--- config.mk ---
export PLATFORM = ihp-sg13g2
export DESIGN_NAME = cyclic_bram_repeat
export DESIGN_NICKNAME = d
export VERILOG_FILES = /design/src/rtl/cyclic_bram_repeat.sv
export SDC_FILE = /design/constraint.sdc
export NUM_CORES = 1
export LEC_CHECK = 0
export BUFFER_PORTS_ARGS = -buffer_cell sg13g2_buf_2
export CORE_MARGIN = 20
export CORE_UTILIZATION = 29
export CTS_CLUSTER_DIAMETER = 150
export CTS_CLUSTER_SIZE = 7
export DETAILED_ROUTE_END_ITERATION = 10
export GPL_ROUTABILITY_DRIVEN = 0
export PLACE_DENSITY = 0.53
export RECOVER_POWER = 50
export SYNTH_ARGS = -nofsm -noshare
export SYNTH_HDL_FRONTEND = slang
export SYNTH_SLANG_ARGS = --single-unit
--- constraint.sdc ---
create_clock -name clk -period 2.1 [get_ports clk]
set_input_delay 0.21 -clock clk [delete_from_list [all_inputs] [get_ports clk]]
set_output_delay 0.21 -clock clk [all_outputs]
set_load 0.01 [all_outputs]
--- src/rtl/cyclic_bram_repeat.sv ---
// rtl/cyclic_bram_repeat.sv - fill-once BRAM replayed cyclically for a programmable number of passes
module cyclic_bram_repeat #(
    parameter int DEPTH      = 8,
    parameter int WIDTH      = 64,
    parameter int LATENCY    = 3,
    parameter int REP_WIDTH  = 8,
    parameter int ADDR_WIDTH = (DEPTH > 1) ? $clog2(DEPTH) : 1
) (
    input  logic                  clk,
    input  logic                  reset,
    input  logic                  clken,
    input  logic [ADDR_WIDTH-1:0] addr_max_1,
    input  logic [REP_WIDTH-1:0]  repeats_1,
    input  logic                  s_valid,
    output logic                  s_ready,
    input  logic [WIDTH-1:0]      s_data,
    output logic                  m_valid,
    input  logic                  m_ready,
    output logic [WIDTH-1:0]      m_data,
    output logic                  m_pass_last,
    output logic                  m_last
);
    localparam int FD = LATENCY + 1;
    localparam int PW = $clog2(FD);
    localparam int CW = $clog2(FD + 1);
    localparam logic [0:0] ST_WRITE = 1'b0;
    localparam logic [0:0] ST_READ  = 1'b1;

    logic [WIDTH-1:0] mem [DEPTH];

    logic [0:0]            state_q, state_d;
    logic [ADDR_WIDTH-1:0] w_addr_q, w_addr_d, amax_q, amax_d, r_addr_q, r_addr_d;
    logic [REP_WIDTH-1:0]  rep_q, rep_d, pass_q, pass_d;
    logic                  done_q, done_d;
    logic [CW-1:0]         credit_q, credit_d;

    logic                  pv_q [LATENCY];
    logic                  pp_q [LATENCY];
    logic                  pl_q [LATENCY];
    logic [WIDTH-1:0]      pd_q [LATENCY];

    logic [WIDTH-1:0]      fd_q [FD];
    logic                  fp_q [FD];
    logic                  fl_q [FD];
    logic [PW-1:0]         wp_q, rp_q;
    logic [CW-1:0]         cnt_q;

    logic [ADDR_WIDTH-1:0] amax_in, cur_amax;
    logic                  s_acc, issue, iss_pass, iss_last;
    logic                  pipe_v, fifo_empty, out_v, out_p, out_l, out_acc, push, pop;
    logic [WIDTH-1:0]      out_d;

    if ((1 << ADDR_WIDTH) > DEPTH) begin : g_sat
        assign amax_in = (addr_max_1 > ADDR_WIDTH'(DEPTH - 1)) ? ADDR_WIDTH'(DEPTH - 1) : addr_max_1;
    end else begin : g_nosat
        assign amax_in = addr_max_1;
    end

    // The first beat compares against the live config since it is latched on that same edge.
    assign cur_amax   = (w_addr_q == '0) ? amax_in : amax_q;
    assign s_acc      = (state_q == ST_WRITE) && s_valid;
    assign issue      = (state_q == ST_READ) && !done_q && (credit_q < CW'(FD));
    assign iss_pass   = (r_addr_q == amax_q);
    assign iss_last   = iss_pass && (pass_q == rep_q);

    // Fall-through FIFO: the pipeline head is presented directly while the FIFO is empty.
    assign pipe_v     = pv_q[LATENCY-1];
    assign fifo_empty = (cnt_q == '0);
    assign out_v      = !fifo_empty || pipe_v;
    assign out_d      = fifo_empty ? pd_q[LATENCY-1] : fd_q[rp_q];
    assign out_p      = fifo_empty ? pp_q[LATENCY-1] : fp_q[rp_q];
    assign out_l      = fifo_empty ? pl_q[LATENCY-1] : fl_q[rp_q];
    assign out_acc    = out_v && m_ready;
    assign push       = pipe_v && !(fifo_empty && m_ready);
    assign pop        = out_acc && !fifo_empty;

    assign s_ready     = !reset && (state_q == ST_WRITE);
    assign m_valid     = !reset && out_v;
    assign m_data      = m_valid ? out_d : '0;
    assign m_pass_last = m_valid && out_p;
    assign m_last      = m_valid && out_l;

    function automatic logic [PW-1:0] ptr_inc(input logic [PW-1:0] p);
        return (p == PW'(FD - 1)) ? '0 : p + PW'(1);
    endfunction

    always_comb begin
        state_d  = state_q;
        w_addr_d = w_addr_q;
        amax_d   = amax_q;
        rep_d    = rep_q;
        r_addr_d = r_addr_q;
        pass_d   = pass_q;
        done_d   = done_q;
        credit_d = credit_q + CW'(issue) - CW'(out_acc);
        if (s_acc) begin
            w_addr_d = w_addr_q + ADDR_WIDTH'(1);
            if (w_addr_q == '0) begin
                amax_d = amax_in;
                rep_d  = repeats_1;
            end
            if (w_addr_q == cur_amax) begin
                state_d  = ST_READ;
                w_addr_d = '0;
            end
        end
        if (issue) begin
            if (iss_last) begin
                done_d = 1'b1;
            end else if (iss_pass) begin
                r_addr_d = '0;
                pass_d   = pass_q + REP_WIDTH'(1);
            end else begin
                r_addr_d = r_addr_q + ADDR_WIDTH'(1);
            end
        end
        if (out_acc && out_l) begin
            state_d  = ST_WRITE;
            r_addr_d = '0;
            pass_d   = '0;
            done_d   = 1'b0;
        end
    end

    always_ff @(posedge clk) begin
        if (reset) begin
            state_q  <= ST_WRITE;
            w_addr_q <= '0;
            amax_q   <= '0;
            rep_q    <= '0;
            r_addr_q <= '0;
            pass_q   <= '0;
            done_q   <= 1'b0;
            credit_q <= '0;
            wp_q     <= '0;
            rp_q     <= '0;
            cnt_q    <= '0;
            for (int k = 0; k < LATENCY; k++) pv_q[k] <= 1'b0;
        end else if (clken) begin
            state_q  <= state_d;
            w_addr_q <= w_addr_d;
            amax_q   <= amax_d;
            rep_q    <= rep_d;
            r_addr_q <= r_addr_d;
            pass_q   <= pass_d;
            done_q   <= done_d;
            credit_q <= credit_d;
            pv_q[0]  <= issue;
            for (int k = 1; k < LATENCY; k++) pv_q[k] <= pv_q[k-1];
            if (push) wp_q <= ptr_inc(wp_q);
            if (pop)  rp_q <= ptr_inc(rp_q);
            cnt_q <= cnt_q + CW'(push) - CW'(pop);
        end
    end

    always_ff @(posedge clk) begin
        if (clken) begin
            if (s_acc && !reset) mem[w_addr_q] <= s_data;
            pd_q[0] <= mem[r_addr_q];
            pp_q[0] <= iss_pass;
            pl_q[0] <= iss_last;
            for (int k = 1; k < LATENCY; k++) begin
                pd_q[k] <= pd_q[k-1];
                pp_q[k] <= pp_q[k-1];
                pl_q[k] <= pl_q[k-1];
            end
            if (push) begin
                fd_q[wp_q] <= pd_q[LATENCY-1];
                fp_q[wp_q] <= pp_q[LATENCY-1];
                fl_q[wp_q] <= pl_q[LATENCY-1];
            end
        end
    end
endmodule

==> results of run 1 <==
-- worst reg2reg max path, stage delays in order, from the launching register on --
cell and delay, ps:
dfrbpq_1 200, nand3b_1 110, buf_1 150, nor2_2 120, nand2_2 100, nor2_1 90
buf_1 320, buf_4 260, buf_2 190, mux2_1 190
-- cells in the mapped netlist (3+ instances only) --
cell type  instances
buf_8             63
buf_1            224
a221oi_1           4
xnor2_1            7
nor3_1             8
nor2_1            93
nand3b_1           3
a22oi_1            6
nor2b_1           67
nor2_2             3
buf_2             59
xor2_1            15
and3_1             3
dfrbpq_1        1019
buf_4             28
nand3_1           13
nand2_1          159
nand4_1           12
a21oi_1          209
or4_1              4
mux2_1           919
and2_1            17
inv_1             16
o21ai_1           16
mux4_1           194
-- area by class of cell --
cell class / instances / share of cell area [%]
sequential: 1019 / 48.64
timing repair buffer: 579 / 5.694
tie: 1019 / 7.205
inverter: 16 / 0.08485
multi-input combinational: 1771 / 29.12
clock buffer: 210 / 9.259
-- state kept, by name, summed over array words and instances (netlist names), 4 cells and up, named ones only --
register	count
fd_q	256
fl_q	4
fp_q	4
mem	512
pass_q	8
pd_q	192
rep_q	8
-- cell families after synthesis --
| family | after synthesis |
|---|---|
| and+or+nand+nor | 396 |
| xor gates and xnor gates | 22 |
| AOI/OAI and AO/OA | 238 |
| DFF | 1019 |
| other | 1 |
| buffers and inverters | 391 |
| muxes | 1115 |
-- per-layer routing --
layer   up-vias  GRT usage, %
Metal1    14210             -
Metal2    11370         12.73
Metal3      104         10.46
Metal4        0             0
Metal5        -             0
-- through the flow --
stage               hold slack [ps]  total power [mW]  cell area, sq um
global placement              280.5             33.22             91840
floorplan                     268.0             32.30             91400
detailed placement            283.6             33.26             91840
CTS                           43.23             54.45            102600
finish                        207.5             54.02            102600
global route                  111.2             55.73            102600
-- power groups by stage --
stage	clock network (mW)	registers, mW	logic (mW)
2_1_floorplan	0	29.6	2.65
3_3_place_gp	0	30.4	2.78
3_5_place_dp	0	30.5	2.81
4_1_cts	21.3	30.3	2.93
5_1_grt	22.0	30.5	3.24
6_report	21.0	30.2	2.87
-- timing repair --
item | in CTS | in global routing
setup endpoints to repair | 43 | 56
resized for setup | 14 | 20
setup buffers | 0 | 4
hold endpoints to repair | 520 | 0
gates cloned | 0 | 0
pin swaps | 0 | 2
hold buffers | 76 | 0
-- path summary, 6_finish.rpt --
check / to / cells past startpoint / startpoint / slack, ps
max: m_data[18] / 9 / reset / 160
min: flip-flop / 5 / m_ready / 210
max reg2reg: mem[5][61] / 9 / state_q / 260
min reg2reg: pl_q[0][0] / 2 / pl_q[0][0] / 290
==> impl_results.md, run 1 <==
- Largest family of logic cells by synthesized area: multiplexers
- Clk buf depth: 4
- Max-cap check violation count: 0
- Worst skew pair latency: ~430 ps
- Layout Nets: between 4000 and 5000
- Final setup margin: roughly 160 ps
- P_leak: between 10000 and 15000 nW
- Sequential area share after synthesis: 59.42%
- Die extent in x: between 500 and 600 um
- DP HPWL: 112.5 mm
- Port buffer count: ~150
- Vias: 25680
- Worst Path Required: 1890 ps
- Antenna violations before repair: 0
- Max stage delay cell, worst path: dlygate4sd3_1
- Finished Layout Cells: ~4600
- Worst Path Buf+Inv: 7
- Synth Instances: roughly 3200
- Fin crit share: between 90% and 100%
- Routed vias/inst: 5.567
- Actual slew at the worst max-slew pin: 505.4 ps
- Max Used Layer: Metal4
- Total GRT Usage: under 10%
- Commonest non-fill, non-tap cell in the layout: tiehi
- Nature of the critical path endpoint: output port
- Compound-cell area share of the yosys netlist: under 10%
- Top-area cell type share of the netlist area: around three fifths
- Iter 0 DRT Violations: between 700 and 800
- Post-route setup TNS: 0 ps
- Grt ovf: 0
- Critical Path AT: about 1700 ps
- Clk sink count: 1019
- Flops & latches, synth: ~1000
- Inst Count DP: 4324
- Drt wl/cell: 32.47 um
- Worst clock skew: 24.76 ps
- Largest net degree at the start of global routing: 17
- F_max: about 0.5 GHz
- Simple-gate share of the synthesized area: 3.883%
- Routed wl Metal3: roughly 73 mm
- Max Slew Vio Count: 0
- Die Ht: slightly below 600 um
- First-pass GRT wire length: between 200 and 250 mm
- CP delay by family, top: buffers and inverters
- Site row count: between 100 and 150
- Logic pwr share: roughly 5.3%
- Max-fanout violation count: 1
- Starting Density: approximately 30%
- Critical path peak fanout: 8
- Critical path's largest stage delay: around 380 ps
- Switching part of the total: 16.12%
- Vias in the first global route: 29080
- Syn_area_per_cell: roughly 26 sq um
- Hold Crit Class: in2reg
- Clock-pin slew on the worst setup and hold paths: roughly 20 ps
- Post-synthesis mux area share: between 20% and 30%
- Most frequent CP cell: buf_2
- Final critical-path required period: approximately 2000 ps
- CTS buffer count: just under 200
- CTS tree: built
- Tapcell count: 0
- Top post-synthesis cells by area: dfrbpq_1, mux2_1, mux4_1
- Most used DFF post-synth: dfrbpq_1
- Metal2 Wirelength: roughly 76 mm
- Util after Layout: 35.82%
- DR WL Metal4: approximately 560 um
- Drt pass-1 iters: 4
- Netlist cell types: 38
- WS Path Type: in2out
- Power share of the clock group: between 30% and 40%
- Share of post-route cells with drive strength above 1: a little over a tenth
- H-tree depth: 5
- Worst-path cell chain: dlygate4sd3_1 > buf_2 > inv_1 > o21ai_1 > buf_8 > buf_4 > buf_1 > a21oi_1 > buf_2
- Ant. Diodes: 0
- # DRC: 0
- Final Hold Fails: 0
- Full die area: 334300 sq um
- Final setup vio count: 0
- Violated checks: max-fanout violations
- Fillers: 17360
- Io pins: around 150
- Most frequent cells in the layout: tiehi, dfrbpq_1, mux2_1, buf_1, buf_2
- XOR/XNOR Fraction of Synth Area: less than 1%
- Routed WL: roughly 150 mm
- Post-place setup slack: -31.81 ps
- Synth warn: 4
- CTS root buf: buf_16
- Seq pwr share: a little under three fifths
- P_sw: 8.708 mW
- Max VDD drop: between 10 and 15 mV
- Internal Power: roughly 45 mW
- DRT antenna net count: 0
- Slew headroom: 79.85%
- Yosys top cell by area: dfrbpq_1
- Layout area overhead: 22.18%
- Post-Syn Area: between 80000 and 90000 sq um
- Pwr Density: between 500 and 600 nW/um^2
- Register area: 49920 sq um
- Multi-input gate area: between 20000 and 30000 sq um
- Core area: about 290000 sq um
- Status: finished with violations
- CP startpoint kind: input pin
(Power assumes the default switching activity.)
==> inputs of run 2 (changes only) <==
Settings changed: CORE_ASPECT_RATIO set to 1.1, MAX_ROUTING_LAYER set to Metal4.
==> impl_results.md, run 2 (synthesized netlist as in run 1, its figures left out) <==
- Status: finished with violations
- Violated checks: max-fanout violations
- Layout Nets: 4682 (+0.021%)
- Clk sink count: 1019 (unchanged)
- Most frequent cells in the layout: tiehi, dfrbpq_1, mux2_1, buf_1, buf_2
- Port buffer count: 147 (unchanged)
- Starting Density: 29.29% (about the same)
- Iter 0 DRT Violations: 689 (-5.7%)
- F_max: 0.5217 GHz (+1.4%)
- Critical path peak fanout: 8 (unchanged)
- Max VDD drop: 8.124 mV (-40%)
- Critical Path AT: 1710 ps (-20 ps)
- Max-cap check violation count: 0 (unchanged)
- Routed vias/inst: 5.540 (-0.48%)
- Largest regs: mem x512, fd_q x256, pd_q x192
- Die Ht: 604.5 um (+4.5%)
- Site row count: 148 (+5.0%)
- Slew headroom: 81.17% (+1.3 points)
- Clk buf depth: 4 (unchanged)
- Unrepaired setup endpoints after global routing: true
- Die extent in x: 553.2 um (-4.3%)
- Clock-pin slew on the worst setup and hold paths: 20 ps (about the same)
- Register area: 49920 sq um (unchanged)
- Grt ovf: 0 (unchanged)
- Largest net degree at the start of global routing: 17 (unchanged)
- Worst clock skew: 19.40 ps (-5.360 ps)
- H-tree depth: 5 (unchanged)
- Pwr Density: 526.0 nW/um^2 (about the same)
- CTS root buf: buf_16
- Vias in the first global route: 29500 (+1.4%)
- Drt wl/cell: 32.03 um (-1.4%)
- CTS tree: built
- Post-route setup TNS: 0 ps (unchanged)
- Max reg flops: 512 (unchanged)
- Ant. Diodes: 0 (unchanged)
- Most flop-heavy register: mem
- Antenna violations before repair: 0 (unchanged)
- Vias: 25570 (-0.46%)
- Total GRT Usage: 7.857% (+2.1 points)
- Full die area: 334400 sq um (about the same)
- WS Path Type: in2out
- Actual slew at the worst max-slew pin: 472.0 ps (-33.33 ps)
- RR Startpoint: cnt_q[2]
- Final setup vio count: 0 (unchanged)
- Commonest non-fill, non-tap cell in the layout: tiehi
- Share of post-route cells with drive strength above 1: 10.94% (+0.041 points)
- First-pass GRT wire length: 221.5 mm (-0.82%)
- Fin crit share: 91.28% (-1.3 points)
- P_leak: 12230 nW (+0.16%)
- Nature of the critical path endpoint: output port
- DRT antenna net count: 0 (unchanged)
- Pwr Total: 54.01 mW (about the same)
- Worst setup path start: reset
- Hold Crit Class: in2reg
- CP startpoint kind: input pin
- Core area: 286800 sq um (about the same)
- Layout area overhead: 22.23% (about the same)
- Routed WL: 147.8 mm (-1.3%)
- Util after Layout: 35.80% (about the same)
- Tapcell count: 0 (unchanged)
- Worst Path Required: 1890 ps (about the same)
- Worst skew pair latency: 430 ps (about the same)
- DP HPWL: 109.7 mm (-2.5%)
- Max Slew Vio Count: 0 (unchanged)
- Final critical-path required period: 1917 ps (-26.35 ps)
- Io pins: 148 (unchanged)
- Drt pass-1 iters: 4 (unchanged)
- # DRC: 0 (unchanged)
- Hold Crit Start: s_data[5]
- Final Hold Fails: 0 (unchanged)
- CTS buffer count: 195 (unchanged)
- Max-fanout violation count: 1 (unchanged)
- Fillers: 17360 (-0.012%)
- Multi-input gate area: 29900 sq um (about the same)
run 2: metal layers:
layer | vias up | wire [um] | GRT usage (%)
Metal1 | 14220 | - | -
Metal2 | 11290 | 74090 | 12.49
Metal3 | 60 | 73120 | 10.44
Metal4 | 0 | 590 | 0.02342
Metal5 | - | 0 | -
run 2: final timing paths:
check,to,slack [ps],cells past startpoint
worst max-delay path,m_data[56],180,10
worst min-delay path,mem[6][5],80,2
worst max register to register,fd_q[1][7],210,8
worst min register to register,pl_q[0][0],290,2
run 2: layout make-up:
type	instances	area share (%)
flip-flops and latches	1019	48.62
multi-input cells	1771	29.12
clock buffers	210	9.256
tie cells	1019	7.202
repair buffers	580	5.722
inverters	16	0.08658
run 2: through the flow:
stage / hold WS (ps) / instance area, sq um / instances / setup WS (ps)
finish: 84.44 / 102700 / 4615 / 183.1
floorplan: 268.0 / 91400 / 4200 / 836.0
global route: 19.15 / 102700 / 4615 / -3.396
detailed placement: 287.2 / 91920 / 4327 / 104.6
CTS: 3.322 / 102700 / 4612 / 8.882
global placement: 287.0 / 91920 / 4326 / 83.10
run 2: worst max-delay path, cell delays in order:
cell and delay, ps:
dlygate4sd3_1 390, buf_1 190, inv_2 160, o21ai_1 90, buf_8 130, buf_2 150, buf_4 160, buf_1 90
a21oi_1 40, buf_2 90
run 2: power breakdown:
part	total [mW]	switching (mW)	internal, mW
Clock	21.0	6.50	14.5
Sequential	30.1	1.07	29.1
Combinational	2.87	1.13	1.74
run 2: what timing repair did:
item                                    4_1_cts  5_1_grt
resized for setup                            19       16
hold buffers                                 74        0
setup buffers                                 1        3
pin swaps                                     0        1
endpoints found under the setup margin       49       41
hold endpoints to repair                    500        0
==> inputs of run 3 (changes only) <==
Settings changed: PLACE_DENSITY 0.53 to unset, PLACE_DENSITY_LB_ADDON set to 0.05.
==> impl_results.md, run 3 (synthesized netlist as in run 1, its figures left out) <==
- Final setup vio count: 0 (unchanged)
- Port buffer count: 147 (unchanged)
- Share of post-route cells with drive strength above 1: 11.57% (+0.62 points)
- Unrepaired setup endpoints after global routing: true
- Die Ht: 604.5 um (unchanged)
- CTS buffer count: 195 (unchanged)
- Drt wl/cell: 35.13 um (+9.7%)
- Worst-path cell chain: buf_4 > buf_2 > mux4_1 > nand2_1 > a21oi_1 > buf_2
- Final Hold Fails: 0 (unchanged)
- Status: finished with violations
- P_leak: 12200 nW (-0.23%)
- Most frequent CP cell: buf_2
- Layout Nets: 4692 (+0.21%)
- Layout area overhead: 22.64%
- Worst skew pair latency: 430 ps (about the same)
- Ant. Diodes: 0 (unchanged)
- Hold Crit Class: in2reg
- DP HPWL: 118.5 mm (+8.0%)
- Final critical-path required period: 1907 ps (-9.695 ps)
- Starting Density: 29.29% (unchanged)
- Critical Path AT: 1700 ps (about the same)
- Iter 0 DRT Violations: 625 (-9.3%)
- Vias: 25700 (+0.51%)
- Max VDD drop: 11.21 mV (+38%)
- Core area: 286800 sq um (unchanged)
- Critical path's largest stage delay: 260 ps (-130 ps)
- Full die area: 334400 sq um (unchanged)
- Final setup margin: 192.8 ps (+9.695 ps)
- Critical path peak fanout: 8 (unchanged)
- CTS tree: built
- Fin crit share: 90.82% (-0.46 points)
- Drt pass-1 iters: 4 (unchanged)
- Grt ovf: 0 (unchanged)
- Clk sink count: 1019 (unchanged)
- DRT antenna net count: 0 (unchanged)
- Vias in the first global route: 29580 (+0.26%)
- Antenna violations before repair: 1 (+1)
- Slew headroom: 80.25% (-0.93 points)
- Violated checks: max-fanout violations
- F_max: 0.5243 GHz (+0.51%)
- Actual slew at the worst max-slew pin: 495.2 ps (+23.21 ps)
- Most flop-heavy register: mem
- Max reg flops: 512 (unchanged)
- # DRC: 0 (unchanged)
- Worst clock skew: 9.800 ps (-9.598 ps)
- Routed vias/inst: 5.556 (+0.29%)
- CTS root buf: buf_16
- CP startpoint kind: flip-flop
- Most frequent cells in the layout: tiehi, dfrbpq_1, mux2_1, buf_2, buf_16
- Worst Path Required: 1890 ps (about the same)
- Register area: 49930 sq um (about the same)
- Largest net degree at the start of global routing: 17 (unchanged)
- Post-place setup slack: 97.37 ps (-7.205 ps)
- Die extent in x: 553.2 um (unchanged)
- Pwr Density: 527.2 nW/um^2 (+0.22%)
- Tapcell count: 0 (unchanged)
- WS Path Type: reg2out
- Max Slew Vio Count: 0 (unchanged)
- Total GRT Usage: 8.644% (+0.79 points)
- H-tree depth: 5 (unchanged)
- Max stage delay cell, worst path: dfrbpq_1
- Area after DPL: 91920 sq um (unchanged)
- Commonest non-fill, non-tap cell in the layout: tiehi
- Clock-pin slew on the worst setup and hold paths: 30 ps (about the same)
- Fillers: 17410 (+0.27%)
- Max-cap check violation count: 0 (unchanged)
- Multi-input gate area: 29900 sq um (about the same)
- Post-route cell area: 103000 sq um (+0.34%)
- Site row count: 148 (unchanged)
- First-pass GRT wire length: 237.0 mm (+7.0%)
- Largest regs: mem x512, fd_q x256, pd_q x192
- Io pins: 148 (unchanged)
- Routed WL: 162.5 mm (+9.9%)
- Nature of the critical path endpoint: output port
- Clk buf depth: 4 (unchanged)
- Max-fanout violation count: 1 (unchanged)
[run 3: report_power, final]
part           internal, mW  switching, mW
sequential             29.1           1.13
clock                  14.5           6.71
combinational          1.74           1.15
[run 3: cell type report]
cell class              instances  area share (%)
flip-flops and latches       1019           48.46
multi-input cells            1771           29.02
clock buffers                 210           9.225
tie cells                    1019           7.178
repair buffers                590           6.033
inverters                      16         0.08453
[run 3: worst max-delay path: cells and delay by family, from the launching register on]
kind                   cells  cell delay (ps)
muxes                      1              190
and+or+nand+nor            1               60
DFF                        1              260
buffers and inverters      3              550
AOI/OAI and AO/OA          1              200
[run 3: stage by stage]
| stage | util [%] | hold slack [ps] | total power [mW] | cells | setup TNS (ps) |
|---|---|---|---|---|---|
| floorplan | - | 268.0 | 32.30 | 4200 | 0 |
| detailed placement | 32.05 | 288.8 | 33.39 | 4322 | 0 |
| CTS | 35.89 | 0.1448 | 54.93 | 4615 | 0 |
| global placement | 32.05 | 287.7 | 33.39 | 4322 | 0 |
| global route | 35.92 | 70.99 | 56.25 | 4625 | -147.9 |
| finish | 35.92 | 150.4 | 54.31 | 4625 | 0 |
[run 3: path summary, 6_finish.rpt]
| check | startpoint | end | slack [ps] | cells after the start |
|---|---|---|---|---|
| max | flip-flop | m_data[36] | 190 | 6 |
| min | reset | pass_q[0] | 150 | 3 |
| max reg2reg | amax_q[1] | flip-flop | 200 | 7 |
| min reg2reg | pd_q[0][4] | pd_q[0][4] | 290 | 2 |
[run 3: timing repair]
item                       CTS  global route
cloned                       0             0
pin swaps                    1             4
hold endpoints to repair   517             0
setup buffers                4            10
setup endpoints to repair   64            50
hold buffers                79             0
resized for setup           49            20
[run 3: metal layers]
metal / vias to the layer above / GRT usage [%] / wire length (um)
Metal1: 14220 / - / -
Metal2: 11420 / 13.22 / 78050
Metal3: 53 / 11.94 / 84090
Metal4: 0 / 0 / 323
Metal5: - / - / 0
